==> config.mk <==
export PLATFORM = asap7
export DESIGN_NAME = gf16_divider
export DESIGN_NICKNAME = d
export VERILOG_FILES = /design/src/rtl/gf16_pkg.sv /design/src/rtl/gf16_mul_comb.sv /design/src/rtl/gf16_divider.sv
export SDC_FILE = /design/constraint.sdc
export NUM_CORES = 1
export LEC_CHECK = 0
export ABC_AREA = 1
export CAP_MARGIN = 20
export CORE_ASPECT_RATIO = 1.1
export CORE_UTILIZATION = 47
export CORNER = BC
export DETAILED_ROUTE_END_ITERATION = 8
export DONT_BUFFER_PORTS = 1
export SETUP_SLACK_MARGIN = 5.0
export SLEW_MARGIN = 25
export SYNTH_ARGS = -nofsm -noshare
export SYNTH_HDL_FRONTEND = slang
export SYNTH_SLANG_ARGS = --single-unit
==> constraint.sdc <==
# times in ps, capacitances in fF
create_clock -name clk -period 840 [get_ports clk]
set_clock_uncertainty 10 [all_clocks]
set_input_delay 84 -clock clk [delete_from_list [all_inputs] [get_ports clk]]
set_output_delay 84 -clock clk [all_outputs]
set_load 2 [all_outputs]
==> src/rtl/gf16_pkg.sv <==
// Shared definitions for the GF(2^16) divider: field constants, FSM state
// encoding and a bit-exact software multiply for benches.
package gf16_pkg;

    localparam int          GF_M    = 16;
    localparam logic [15:0] GF_POLY = 16'h002D;

    typedef enum logic [2:0] {
        IDLE = 3'd0,
        SQR  = 3'd1,
        MULB = 3'd2,
        FSQR = 3'd3,
        MULA = 3'd4
    } state_t;

    // Carry-less product followed by top-down reduction. Each set bit k >= 16
    // folds back onto k-11, k-13, k-14 and k-16.
    function automatic logic [15:0] gf16_mul_f(input logic [15:0] a, input logic [15:0] b);
        logic [30:0] p;
        p = '0;
        for (int i = 0; i < 16; i++) begin
            if (b[i]) begin
                p = p ^ ({15'b0, a} << i);
            end
        end
        for (int k = 30; k >= 16; k--) begin
            if (p[k]) begin
                p[k]      = 1'b0;
                p[k - 11] = ~p[k - 11];
                p[k - 13] = ~p[k - 13];
                p[k - 14] = ~p[k - 14];
                p[k - 16] = ~p[k - 16];
            end
        end
        return p[15:0];
    endfunction

endpackage

==> src/rtl/gf16_mul_comb.sv <==
// Combinational GF(2^16) multiplier over x^16 + x^5 + x^3 + x^2 + 1.
module gf16_mul_comb
    import gf16_pkg::*;
(
    input  logic [GF_M-1:0] i_x,
    input  logic [GF_M-1:0] i_y,
    output logic [GF_M-1:0] o_p
);

    // Shift-and-XOR partial products, then fold the high bits down one at a
    // time from the top so that folds landing at >= 16 are caught later.
    always_comb begin : p_mul
        logic [30:0] v_acc;
        v_acc = '0;
        for (int i = 0; i < GF_M; i++) begin
            if (i_y[i]) begin
                v_acc = v_acc ^ ({15'b0, i_x} << i);
            end
        end
        for (int k = 30; k >= GF_M; k--) begin
            if (v_acc[k]) begin
                v_acc[k]             = 1'b0;
                v_acc[k - GF_M +: 16] = v_acc[k - GF_M +: 16] ^ GF_POLY;
            end
        end
        o_p = v_acc[GF_M-1:0];
    end

endmodule

==> src/rtl/gf16_divider.sv <==
// Sequential GF(2^16) divider: Q = A * B^(2^16-2), one multiply per clock,
// fixed 30-cycle latency. B == 0 yields Q = 0 with div_by_zero flagged.
//
// state | meaning
// IDLE  | waiting for start; outputs hold the last result
// SQR   | r <= r*r (first half of a square-and-multiply round)
// MULB  | r <= r*b, round count advances; 14 rounds build B^(2^15-1)
// FSQR  | final square, r becomes B^(2^16-2) = B^-1
// MULA  | quotient <= r*a, pulse done
module gf16_divider
    import gf16_pkg::*;
(
    input  logic            clk,
    input  logic            rst_n,
    input  logic            start,
    input  logic [GF_M-1:0] din_a,
    input  logic [GF_M-1:0] din_b,
    output logic            busy,
    output logic            done,
    output logic [GF_M-1:0] quotient,
    output logic            div_by_zero
);

    state_t          r_state;
    logic [GF_M-1:0] r_a;
    logic [GF_M-1:0] r_b;
    logic [GF_M-1:0] r_r;
    logic [3:0]      r_rnd;
    logic            r_busy;
    logic            r_done;
    logic [GF_M-1:0] r_quot;
    logic            r_dbz;

    logic [GF_M-1:0] w_op_y;
    logic [GF_M-1:0] w_prod;

    // Second multiplier operand: r for squaring, b or a for the multiply steps.
    always_comb begin
        w_op_y = r_r;
        case (r_state)
            MULB:    w_op_y = r_b;
            MULA:    w_op_y = r_a;
            default: w_op_y = r_r;
        endcase
    end

    gf16_mul_comb u_mul (
        .i_x (r_r),
        .i_y (w_op_y),
        .o_p (w_prod)
    );

    // Control FSM, operand registers and registered outputs.
    always_ff @(posedge clk or negedge rst_n) begin
        if (!rst_n) begin
            r_state <= IDLE;
            r_a     <= '0;
            r_b     <= '0;
            r_r     <= '0;
            r_rnd   <= '0;
            r_busy  <= 1'b0;
            r_done  <= 1'b0;
            r_quot  <= '0;
            r_dbz   <= 1'b0;
        end else begin
            r_done <= 1'b0;
            case (r_state)
                IDLE: begin
                    if (start) begin
                        r_a     <= din_a;
                        r_b     <= din_b;
                        r_r     <= din_b;
                        r_rnd   <= '0;
                        r_busy  <= 1'b1;
                        r_state <= SQR;
                    end
                end
                SQR: begin
                    r_r     <= w_prod;
                    r_state <= MULB;
                end
                MULB: begin
                    r_r     <= w_prod;
                    r_rnd   <= r_rnd + 4'd1;
                    r_state <= (r_rnd == 4'd13) ? FSQR : SQR;
                end
                FSQR: begin
                    r_r     <= w_prod;
                    r_state <= MULA;
                end
                MULA: begin
                    r_quot  <= w_prod;
                    r_dbz   <= (r_b == '0);
                    r_done  <= 1'b1;
                    r_busy  <= 1'b0;
                    r_state <= IDLE;
                end
                default: begin
                    r_state <= IDLE;
                end
            endcase
        end
    end

    assign busy        = r_busy;
    assign done        = r_done;
    assign quotient    = r_quot;
    assign div_by_zero = r_dbz;

endmodule

# Word level (Yosys, flattened, before mapping)
# Cells that the tools add are included.
# word_totals
regBits	74
wordCells	98
latchBits	0
out_inout_bits	19
input_bits	35
memories	0
rom_bits	0
mem_bits_rw	0
# classes
mux	42
bitwise	30
shifts	0
eq_ne	6
add_sub_neg	1
n_div	0
n_reduce_logical	10
n_mul	0
order_cmp	0
# op_table
operator	n
31-bit two-way mux	15
6-bit two-way mux	15
16-bit one-hot mux with 2 select lines	2
4-bit inverter	15
16-bit two-way mux	2
31-bit by 17-bit XOR with 31-bit output	1
31-bit by 18-bit XOR with 31-bit output	1
31-bit by 19-bit XOR with 31-bit output	1
31-bit by 20-bit XOR with 31-bit output	1
31-bit by 21-bit XOR with 31-bit output	1
31-bit by 22-bit XOR with 31-bit output	1
31-bit by 23-bit XOR with 31-bit output	1
31-bit by 24-bit XOR with 31-bit output	1
31-bit by 25-bit XOR with 31-bit output	1
31-bit by 26-bit XOR with 31-bit output	1
31-bit by 27-bit XOR with 31-bit output	1
31-bit by 28-bit XOR with 31-bit output	1
31-bit by 29-bit XOR with 31-bit output	1
31-bit by 30-bit XOR with 31-bit output	1
31-bit XOR	1
16-bit zero test	1
3-bit one-hot mux with 4 select lines	1
4-bit one-hot mux with 2 select lines	1
2-bit AND reduction	4
14 further kinds	18

# Depth between registers and ports, before layout
# Gate-level depths: netlist (run 1).
# logic_depth
word_depth	64
mapped_depth	19
ltp_nobuf	18

# Hierarchy
# From an unflattened synthesis (run 1), not the netlist that was laid out.
# hier_totals
cells_unflattened	1197
area_unflattened_um2	153.032
# modules_own_cells
module	area_each_um2	cells_per_inst	n_inst	seq_area_each_um2
gf16_mul_comb	88.253	723	1	0.000
gf16_divider	64.779	474	1	28.052

# Worst setup path after synthesis (run 1)
# Ideal clock, no wire load.
# synth_path
path_kind	register to register
from	reg r_state[1]
to	reg r_r[10]
required_time_ps	814.6
slack_ps	457.7
t_arrival_ps	356.9
path_stages_with_launch	17
period_less_slack_ps	382.3
setup_time_ps	15.4
n_path_buf	3
cell_sequence	DFFASRHQNx1 -> BUFx6f -> INVx2 -> NAND3x1 -> BUFx3 -> NAND3x1 -> NAND2x1 -> BUFx3 -> NAND2x1 -> XOR2x2 -> XOR2x2 -> XNOR2x2 -> XOR2x2 -> XOR2x1 -> XOR2x2 -> OAI21x1 -> OAI21x1
# synth_between
elab_chain_cells	44
elab_cells_between_ends	52
classes_between	eq/ne: 5; mux: 24; bitwise: 19; reduce/logical: 4
# synth_rtl
item	line	text
start, declared	gf16_divider.sv:24	state_t r_state;
start signal, assigned	gf16_divider.sv:85	r_state <= (r_rnd == 4'd13) ? FSQR : SQR;
3-bit equality test or 3-bit by 2-bit equality test with 1-bit output (tied branches)	gf16_divider.sv:40, gf16_divider.sv:67	
16-bit one-hot mux with 2 select lines	gf16_divider.sv:40	case (r_state)
16-bit two-way mux	gf16_mul_comb.sv:16	if (i_y[i]) begin
31-bit by 17-bit XOR with 31-bit output	gf16_mul_comb.sv:17	v_acc = v_acc ^ ({15'b0, i_x} << i);
31-bit two-way mux	gf16_mul_comb.sv:16	
31-bit by 18-bit XOR with 31-bit output	gf16_mul_comb.sv:17	
31-bit two-way mux	gf16_mul_comb.sv:16	
31-bit by 19-bit XOR with 31-bit output	gf16_mul_comb.sv:17	
[... 26 more ...]	--	
6-bit two-way mux (2 in series)	gf16_mul_comb.sv:21	if (v_acc[k]) begin
4-bit inverter (no source line)	--	
6-bit two-way mux	gf16_mul_comb.sv:21	
4-bit inverter (no source line)	--	
6-bit two-way mux (2 in series)	gf16_mul_comb.sv:21	
4-bit inverter (no source line)	--	
6-bit two-way mux	gf16_mul_comb.sv:21	
16-bit one-hot mux with 2 select lines	gf16_divider.sv:67	case (r_state)
end signal, assigned	gf16_divider.sv:72	r_r <= din_b;
end signal, assigned	gf16_divider.sv:79	r_r <= w_prod;
end signal, assigned	gf16_divider.sv:83	r_r <= w_prod;
end, declared	gf16_divider.sv:27	logic [GF_M-1:0] r_r;
# Several ways; a longest one is shown, not always the timed one.
# A chain may end at the register's enable or synchronous reset.

# Final worst setup path (run 1)
# layout_path
from	reg r_state[1]
to	reg r_r[3]
# layout_between
elab_chain_cells	41
elab_cells_between_ends	57
classes_between	eq/ne: 5; mux: 26; bitwise: 22; reduce/logical: 4
# layout_rtl
item	line
3-bit equality test or 3-bit by 2-bit equality test with 1-bit output (tied branches)	gf16_divider.sv:40, gf16_divider.sv:67
16-bit one-hot mux with 2 select lines	gf16_divider.sv:40
16-bit two-way mux	gf16_mul_comb.sv:16
31-bit by 17-bit XOR with 31-bit output	gf16_mul_comb.sv:17
31-bit two-way mux	gf16_mul_comb.sv:16
31-bit by 18-bit XOR with 31-bit output	gf16_mul_comb.sv:17
31-bit two-way mux	gf16_mul_comb.sv:16
31-bit by 19-bit XOR with 31-bit output	gf16_mul_comb.sv:17
[... 24 more ...]	--
31-bit two-way mux	gf16_mul_comb.sv:16
4-bit inverter (no source line)	--
6-bit two-way mux (2 in series)	gf16_mul_comb.sv:21
4-bit inverter (no source line)	--
6-bit two-way mux	gf16_mul_comb.sv:21
4-bit inverter (no source line)	--
6-bit two-way mux	gf16_mul_comb.sv:21
16-bit one-hot mux with 2 select lines	gf16_divider.sv:67
# Several ways; a longest one is shown, not always the timed one.

==> results of run 1 <==
-- layout by cell type, fill, tap and decap left out, types with 3 or more instances in the layout --
cell type and instances:
AO21x1 122, NOR2x2 3, XOR2x2 214, BUFx4 9, NOR2x1 115, INVx5 3
NAND2x1 163, AND3x1 12, NOR3x1 31, AND2x2 18, XNOR2x2 44, TIEHIx1 74
XOR2x1 14, INVx2 3, OAI22x1 10, AND4x1 3, NAND2x2 15, OAI21x1 56
OR2x2 4, NAND3x1 17, INVx1 72, AOI21x1 113, DFFASRHQNx1 74, BUFx3 5
-- final cells by class --
class | instances | share of cell area
inverter | 75 | 0.02133
timing repair buffer | 7 | 0.004678
clock buffer | 12 | 0.008608
clock inverter | 4 | 0.002526
tie | 74 | 0.02077
multi-input combinational | 963 | 0.7362
sequential | 74 | 0.1800
tap | 138 | 0.02582
-- synthesized netlist by cell type (all sizes together), types with 10 or more instances --
library cell,instances,area (µm²)
AND3,12,1.050
XNOR2,45,7.232
AO21,122,10.67
OAI21,56,6.532
DFFASRHQN,74,28.05
NOR3,31,4.972
NAND3,17,2.726
AOI21,113,13.18
BUF,66,5.351
INV,75,3.324
AND2,19,1.720
OAI22,10,1.458
NOR2,118,10.50
XOR2,228,36.77
NAND2,178,16.45
-- logic make-up (layout without fill, tap and decap cells) --
family	count (synthesis)	after routing	synth area share
and+or+nand+nor	385	385	0.2534
AOI/OAI and AO/OA	305	305	0.2135
xor gates and xnor gates	273	273	0.2904
buffers and inverters	141	98	0.05726
DFF	74	74	0.1852
other	1	74	0.0002887
-- registers in the layout, summed over array words and instances (netlist names) --
name / cells
r_rnd: 4
div_by_zero: 1
r_r: 16
r_state: 3
quotient: 16
busy: 1
r_b: 16
done: 1
r_a: 16
-- routing by layer --
metal | track usage | up-vias
M7 | 0 | -
M6 | 0 | 0
M5 | 0.01810 | 2
M4 | 0.03331 | 59
M3 | 0.2474 | 609
M2 | 0.2668 | 5956
M1 | - | 3740
-- worst max path at each step --
stage               endpoint  startpoint  slack, ps  cells past startpoint
floorplan            r_r[10]  r_state[1]        458                     16
global placement      r_r[3]  r_state[1]        263                     18
detailed placement    r_r[3]  r_state[1]        257                     18
CTS                   r_r[3]  r_state[1]        255                     18
finish                r_r[3]  r_state[1]        249                     18
global route          r_r[3]  r_state[1]        230                     18
-- metrics by stage --
stage          cell area [µm²]  worst slack, ps  utilization  hold slack, ps
2_1_floorplan            154.7            457.7            -           26.88
3_3_place_gp             153.8            262.8       0.4838           28.27
3_5_place_dp             153.8            257.2       0.4838           28.47
4_1_cts                  155.5            254.7       0.4893           2.802
5_1_grt                  155.8            229.9       0.4902          0.6918
6_report                 155.8            248.9       0.4902           5.861
==> run_results.csv, run 1 <==
group,metric,value,unit
detailed_routing,drc_errors,0,
clock_tree,ctsHoldBuffers,0,
clock_tree,htreeDepth,3,
clock_tree,cts_resized,0,
global_route,track_usage,0.1171,
detailed_routing,wirelength,3851,µm
min_path,holdCritPathClass,"in -> async",
setup_path,ff2ff_setup_slack,249,ps
floorplanning,die_y,20.83,µm
placed_design,port_buffers,0,
placed_design,gp_congestion,0.6180,
clock_tree,clkTransAtPathRegs,23,ps
synthesis,syn_inst,1179,
clock_tree,cts_buffers,9,
timing,worstMarginPinSlew,200.1,ps
outcome,run_status,"finished, final reports clean",
detailed_routing,m3WireLength,1924,µm
setup_path,cp_common_cell,"NOR2x1",
setup_path,worst-path-buf-inv,3,
setup_path,timing.rr.start,"r_state[1]",
setup_path,cp.arrival,617,ps
synthesis,yosysWarnings,1,
synthesis,synth_cell_types,30,
cells_and_area,fin_nets,1239,
timing,fmax,1692,MHz
cells_and_area,insertedDiodeCount,0,
clock_tree,clock_latency,51,ps
floorplanning,initial_core_util,0.4766,
detailed_routing,vias,10370,
cells_and_area,drive_gt1_frac,0.2705,
flow_run,maxCapViolCount,0,
cells_and_area,multi_input_area,114.7,µm²
clock_tree,cts_tree,"done",
floorplanning,die_area,398.2,µm²
floorplanning,die_w,19.12,µm
setup_path,r2r-end,"r_r[3]",
synthesis,synth.ff_latch_count,74,
global_route,grt_max_degree,75,
cells_and_area,seq_area,28.05,µm²
global_route,grt_overflow,0,
placed_design,dp.cells,1329,
setup_path,max_stage_delay,113,ps
floorplanning,ios,54,
setup_path,cp_max_fo,33,
global_route,grt_pass1_vias,9023,
timing,hold_viol,0,
timing,final.period_utilization,0.7037,
timing,tns,0,ps
synthesis,synth_top_flop_cell,"DFFASRHQNx1",
setup_path,worst_setup_path_start_kind,"register",
detailed_routing,dr_wl_m4,387,µm
setup_path,critPathKind,"reg -> reg",
detailed_routing,drtPass1Iterations,3,
timing,slew_headroom,0.3748,
cells_and_area,syn2layout_area_growth,2.858,%
clock_tree,cts_sinks,74,
detailed_routing,via_per_inst,7.696,
synthesis,async_reset_ff_frac,1.000,
global_route,grt_pass1_wl,5562,µm
synthesis,synth.avg_cell_area,0.1285,µm²
clock_tree,root_buffer,"BUFx4",
floorplanning,rows,69,
clock_tree,clockBufferDepth,2,
setup_path,rr_worst_depth,18,
setup_path,cpLargestDelayFamily,"simple AND/OR/NAND/NOR gates",
setup_path,crit_chain,"NAND2x2 -> NOR2x2 -> BUFx3 -> NOR2x2 -> NAND2x2 -> AND2x4 -> NOR2x1 -> INVx1 -> NOR2x1 -> NOR2x1 -> INVx2 -> XOR2x2 -> NAND2x1 -> AOI21x1 -> NOR2x1 -> NAND2x1 -> AOI21x1 -> OAI21x1",
placed_design,dp_hpwl,2888,µm
setup_path,end_kind,"register",
cells_and_area,n_fill_cell,1727,
setup_path,required,865,ps
clock_tree,post-cts-setup-buffers,0,
floorplanning,core_area,317.9,µm²
synthesis,synth_area,151.5,µm²
timing,drv_slew,0,
detailed_routing,m2_length,1471,µm
synthesis,seq_area_frac_synth,0.1852,
timing,setup_viol,0,
detailed_routing,wire_per_inst,2.859,µm
timing,fin_crit,591.1,ps
detailed_routing,drt_iter0_drc,190,
detailed_routing,ant_nets,0,
timing,rsz0062_at_grt,"no",
cells_and_area,stdcell_count,1347,
setup_path,cp_slowest_cell,"DFFASRHQNx1",
Power of run 1 is left out: the tool's default activity adds up to more than one toggle a clock period on the data nets, which glitch-free logic cannot reach.
==> run 2: changes to the inputs <==
- PLACE_DENSITY: unset -> 0.67
- clock period: 840 -> 540 ps (I/O delays scaled with it)
==> run 2 against run 1 <==
Effect of this change:
- flip-flop and latch count is the same
- register-to-register slack lost 210 ps
- critical path depth shrank 1
- global-route usage is essentially flat
- cell count grew 5.0%
- count of clock-buffer cells in the layout shrank 3
- sequential share of layout area shrank 0.68 points
- critical path type unchanged
==> run_results.csv, run 2 (synthesis results as in run 1) <==
group,metric,value,unit
detailed_routing,vias,10710,
cells_and_area,n_fill_cell,1645,
global_route,grt_max_degree,75,
timing,hold_viol,0,
timing,drv_slew,0,
cells_and_area,syn2layout_area_growth,6.880,%
global_route,grt_pass1_vias,9271,
clock_tree,clock_latency,52,ps
detailed_routing,drt_iter0_drc,188,
timing,tns,0,ps
timing,setup_viol,0,
timing,worstMarginPinSlew,187.7,ps
detailed_routing,drc_errors,0,
global_route,track_usage,0.1172,
setup_path,required,567,ps
setup_path,ff2ff_setup_slack,41,ps
timing,fmax,2005,MHz
timing,slew_headroom,0.4133,
detailed_routing,ant_nets,0,
outcome,run_status,"finished, final reports clean",
min_path,holdCritPathClass,"in -> reg",
floorplanning,initial_core_util,0.4766,
global_route,grt_overflow,0,
timing,rsz0062_at_grt,"no",
clock_tree,cts_tree,"done",
cells_and_area,seq_area,28.05,µm²
placed_design,gp_congestion,0.6107,
setup_path,timing.rr.start,"r_state[0]",
setup_path,cp_max_fo,15,
detailed_routing,wirelength,3846,µm
floorplanning,core_area,317.9,µm²
setup_path,critPathCapture,"r_r[3]",
setup_path,worstSetupStartpoint,"r_state[0]",
floorplanning,die_y,20.83,µm
cells_and_area,final_common_cell,"XOR2x2",
min_path,min_path_cells,2,
flow_run,maxCapViolCount,0,
setup_path,r2r-end,"r_r[3]",
floorplanning,rows,69,
floorplanning,ios,54,
timing,fin_crit,498.7,ps
cells_and_area,fin_nets,1307,
placed_design,port_buffers,0,
clock_tree,cts_buffers,9,
setup_path,end_kind,"register",
detailed_routing,via_per_inst,7.569,
floorplanning,die_area,398.2,µm²
clock_tree,clockBufferDepth,2,
clock_tree,htreeDepth,3,
placed_design,dp_hpwl,2911,µm
cells_and_area,drive_gt1_frac,0.3093,
detailed_routing,wire_per_inst,2.718,µm
timing,final.period_utilization,0.9236,
clock_tree,root_buffer,"BUFx4",
cells_and_area,multi_input_area,114.7,µm²
setup_path,critPathKind,"reg -> reg",
floorplanning,die_w,19.12,µm
global_route,grt_pass1_wl,5640,µm
cells_and_area,final_cell_mix,"XOR2x2 (214), NAND2x1 (163), AO21x1 (122)",
detailed_routing,drtPass1Iterations,4,
setup_path,cp.arrival,526,ps
clock_tree,cts_sinks,74,
setup_path,rr_worst_depth,17,
cells_and_area,insertedDiodeCount,0,
clock_tree,clkTransAtPathRegs,23,ps
setup_path,worst_setup_path_start_kind,"register",
run 2: cell count changes in the layout (fill, tap and decap cells not counted), sizes merged:
cell,before,now
BUF,19,84
CKINVDC,0,2
INV,79,80
run 2: timing repair:
item,in CTS,in global routing
hold endpoints to repair,113,11
setup buffers,0,0
hold buffers,33,9
run 2: how the worst min path moves through the flow:
stage | start | endpoint | slack, ps
2_1_floorplan | quotient[4] | quotient[4] | 27
3_3_place_gp | quotient[4] | quotient[4] | 29
3_5_place_dp | quotient[4] | quotient[4] | 29
4_1_cts | din_a[1] | r_a[1] | 0.07
5_1_grt | din_b[3] | r_r[3] | 0.06
6_report | din_b[3] | r_r[3] | 1
run 2: worst max-delay path, stage by stage, from the launching register on:
cell and delay, ps:
DFFASRHQNx1 67, NAND2x2 51, NOR2x2 45, NOR2x2 44, NAND2x2 30, AND2x4 27, NOR2x1 18, INVx1 19
NOR2x1 15, NOR2x1 22, INVx2 16, XOR2x2 28, NAND2x1 12, AOI21x1 12, NOR2x1 14, NAND2x1 17
AOI21x1 11, OAI21x1 11
run 2: final cells by class:
class	count	share of cell area
Tap cell	138	0.02485
Inverter	75	0.02053
Clock buffer	9	0.005673
Sequential cell	74	0.1732
Tie cell	74	0.01999
Multi-Input combinational cell	963	0.7085
Clock inverter	7	0.006933
Timing Repair Buffer	75	0.04025
run 2: layer usage:
metal  wire length (µm)  vias up  track usage
M1                    -     3878            -
M6                    0        0            0
M5                   80        0      0.01769
M3                 1964      647       0.2496
M2                 1403     6109       0.2715
M7                    0        -            0
M4                  398       76      0.02651
run 2: metrics by stage:
stage | cell area [µm²] | utilization | std cells | hold slack (ps) | setup WS (ps)
final | 161.9 | 0.5094 | 1415 | 1.295 | 41.26
after detailed placement | 156.0 | 0.4907 | 1354 | 29.08 | 49.62
after global placement | 156.0 | 0.4907 | 1354 | 28.72 | 57.99
after floorplan | 154.7 | - | 1252 | 26.88 | 157.7
after global routing | 161.9 | 0.5094 | 1415 | 0.06265 | 23.90
after CTS | 160.5 | 0.5050 | 1403 | 0.06517 | 45.56
Power of run 2 is left out for the same reason.
==> run 3: changes to the inputs <==
- CELL_PAD_IN_SITES_DETAIL_PLACEMENT: unset -> 1
- CELL_PAD_IN_SITES_GLOBAL_PLACEMENT: unset -> 1
- CTS_CLUSTER_SIZE: unset -> 8
- PLACE_DENSITY: 0.67 -> unset
- PLACE_DENSITY_LB_ADDON: unset -> 0.1
==> run 3 against run 2 <==
Effect of this change:
- setup slack improved by 1.9 ps
- worst hold slack improved by 2.1 ps
- first-iteration DRC count decreased by 18%
- critical path depth decreased by 3
- global-route usage increased by 1.0 points
- cell count decreased by 0.21%
- utilization decreased by 0.28 points
- via count decreased by 1.4%
==> run_results.csv, run 3 (synthesis results as in run 1) <==
group,metric,value,unit
outcome,run_status,"finished, final reports clean",
timing,hold_viol,0,
cells_and_area,insertedDiodeCount,0,
clock_tree,clkTransAtPathRegs,21,ps
min_path,holdCritPathClass,"in -> reg",
timing,final.period_utilization,0.9200,
placed_design,port_buffers,0,
setup_path,required,568,ps
clock_tree,ctsHoldBuffers,36,
setup_path,cp.arrival,525,ps
setup_path,critPathKind,"reg -> reg",
timing,fmax,2013,MHz
floorplanning,die_area,398.2,µm²
floorplanning,die_y,20.83,µm
detailed_routing,vias,10560,
setup_path,end_kind,"register",
global_route,grt_pass1_vias,9538,
detailed_routing,m2_length,1574,µm
global_route,track_usage,0.1274,
clock_tree,htreeDepth,3,
setup_path,cp_max_fo,12,
detailed_routing,dr_wl_m4,304,µm
floorplanning,rows,69,
global_route,grt_max_degree,75,
detailed_routing,via_per_inst,7.481,
detailed_routing,drt_iter0_drc,155,
floorplanning,initial_core_util,0.4766,
detailed_routing,wire_per_inst,2.941,µm
flow_run,maxCapViolCount,0,
clock_tree,cts_buffers,9,
cells_and_area,drive_gt1_frac,0.3077,
detailed_routing,drtPass1Iterations,3,
cells_and_area,fin_nets,1304,
placed_design,dp_hpwl,3234,µm
cells_and_area,syn2layout_area_growth,6.304,%
placed_design,gp_congestion,0.5885,
clock_tree,root_buffer,"BUFx4",
detailed_routing,drc_errors,0,
cells_and_area,final_cell_mix,"XOR2x2 (214), NAND2x1 (163), AO21x1 (122)",
clock_tree,cts_sinks,74,
timing,slew_headroom,0.3173,
clock_tree,post-cts-setup-buffers,0,
clock_tree,clock_latency,51,ps
timing,drv_slew,0,
detailed_routing,wirelength,4152,µm
timing,rsz0062_at_grt,"no",
timing,worstMarginPinSlew,218.5,ps
cells_and_area,post-route-util,0.5066,
placed_design,placed_area,156.5,µm²
clock_tree,clockBufferDepth,2,
timing,fin_crit,496.8,ps
cells_and_area,design_area,161.1,µm²
global_route,grt_pass1_wl,6008,µm
detailed_routing,m3WireLength,2192,µm
floorplanning,core_area,317.9,µm²
floorplanning,die_w,19.12,µm
cells_and_area,final_common_cell,"XOR2x2",
clock_tree,cts_tree,"done",
floorplanning,ios,54,
setup_path,worst_setup_path_start_kind,"register",
timing,tns,0,ps
global_route,grt_overflow,0,
timing,setup_viol,0,
detailed_routing,ant_nets,0,
## run 3: layer usage
metal  vias to the layer above  part of all wire  track usage
M7                           -                 0            0
M6                           0                 0            0
M5                           0             0.020      0.02262
M4                          59             0.073      0.02552
M3                         471              0.53       0.2813
M2                        6163              0.38       0.2830
M1                        3870                 -            -
## run 3: area by class of cell
cell class / count / area [µm²]
inverter: 75 / 3.324
tap: 138 / 4.024
clock inverter: 5 / 0.4228
sequential: 74 / 28.05
clock buffer: 11 / 1.385
fill: 2257 / 156.9
multi-input combinational: 963 / 114.7
tie: 74 / 3.237
timing repair buffer: 72 / 5.876
## run 3: stage by stage
step	worst slack, ps	cells	hold slack (ps)
floorplan	157.7	1252	26.88
global placement	53.86	1360	28.28
detailed placement	49.78	1360	28.34
CTS	45.74	1412	0.1111
global route	29.29	1412	0.1978
finish	43.19	1412	3.444
## run 3: worst paths after layout
check                            start           end  slack (ps)  depth (start not counted)
hold reg to reg            quotient[4]   quotient[4]          28                          1
setup reg to reg            r_state[2]  quotient[12]          43                         14
max in group asynchronous        rst_n    r_state[2]         444                          2
min in group asynchronous        rst_n  quotient[14]           4                          2
setup / recovery            r_state[2]  quotient[12]          43                         14
hold / removal                din_b[2]        r_r[2]           3                          3
## run 3: critical path, cell delays in order, from the launching register on
cell and delay [ps]:
DFFASRHQNx1 88, NAND2x2 47, BUFx3 32, NOR3x1 14
NOR2x1 37, NAND2x1 40, NAND2x1 21, XNOR2x2 29
XOR2x1 18, XOR2x2 32, XOR2x2 28, XOR2x2 25
OR2x2 16, AND2x2 17, AO21x1 18
Power of run 3 is left out for the same reason.
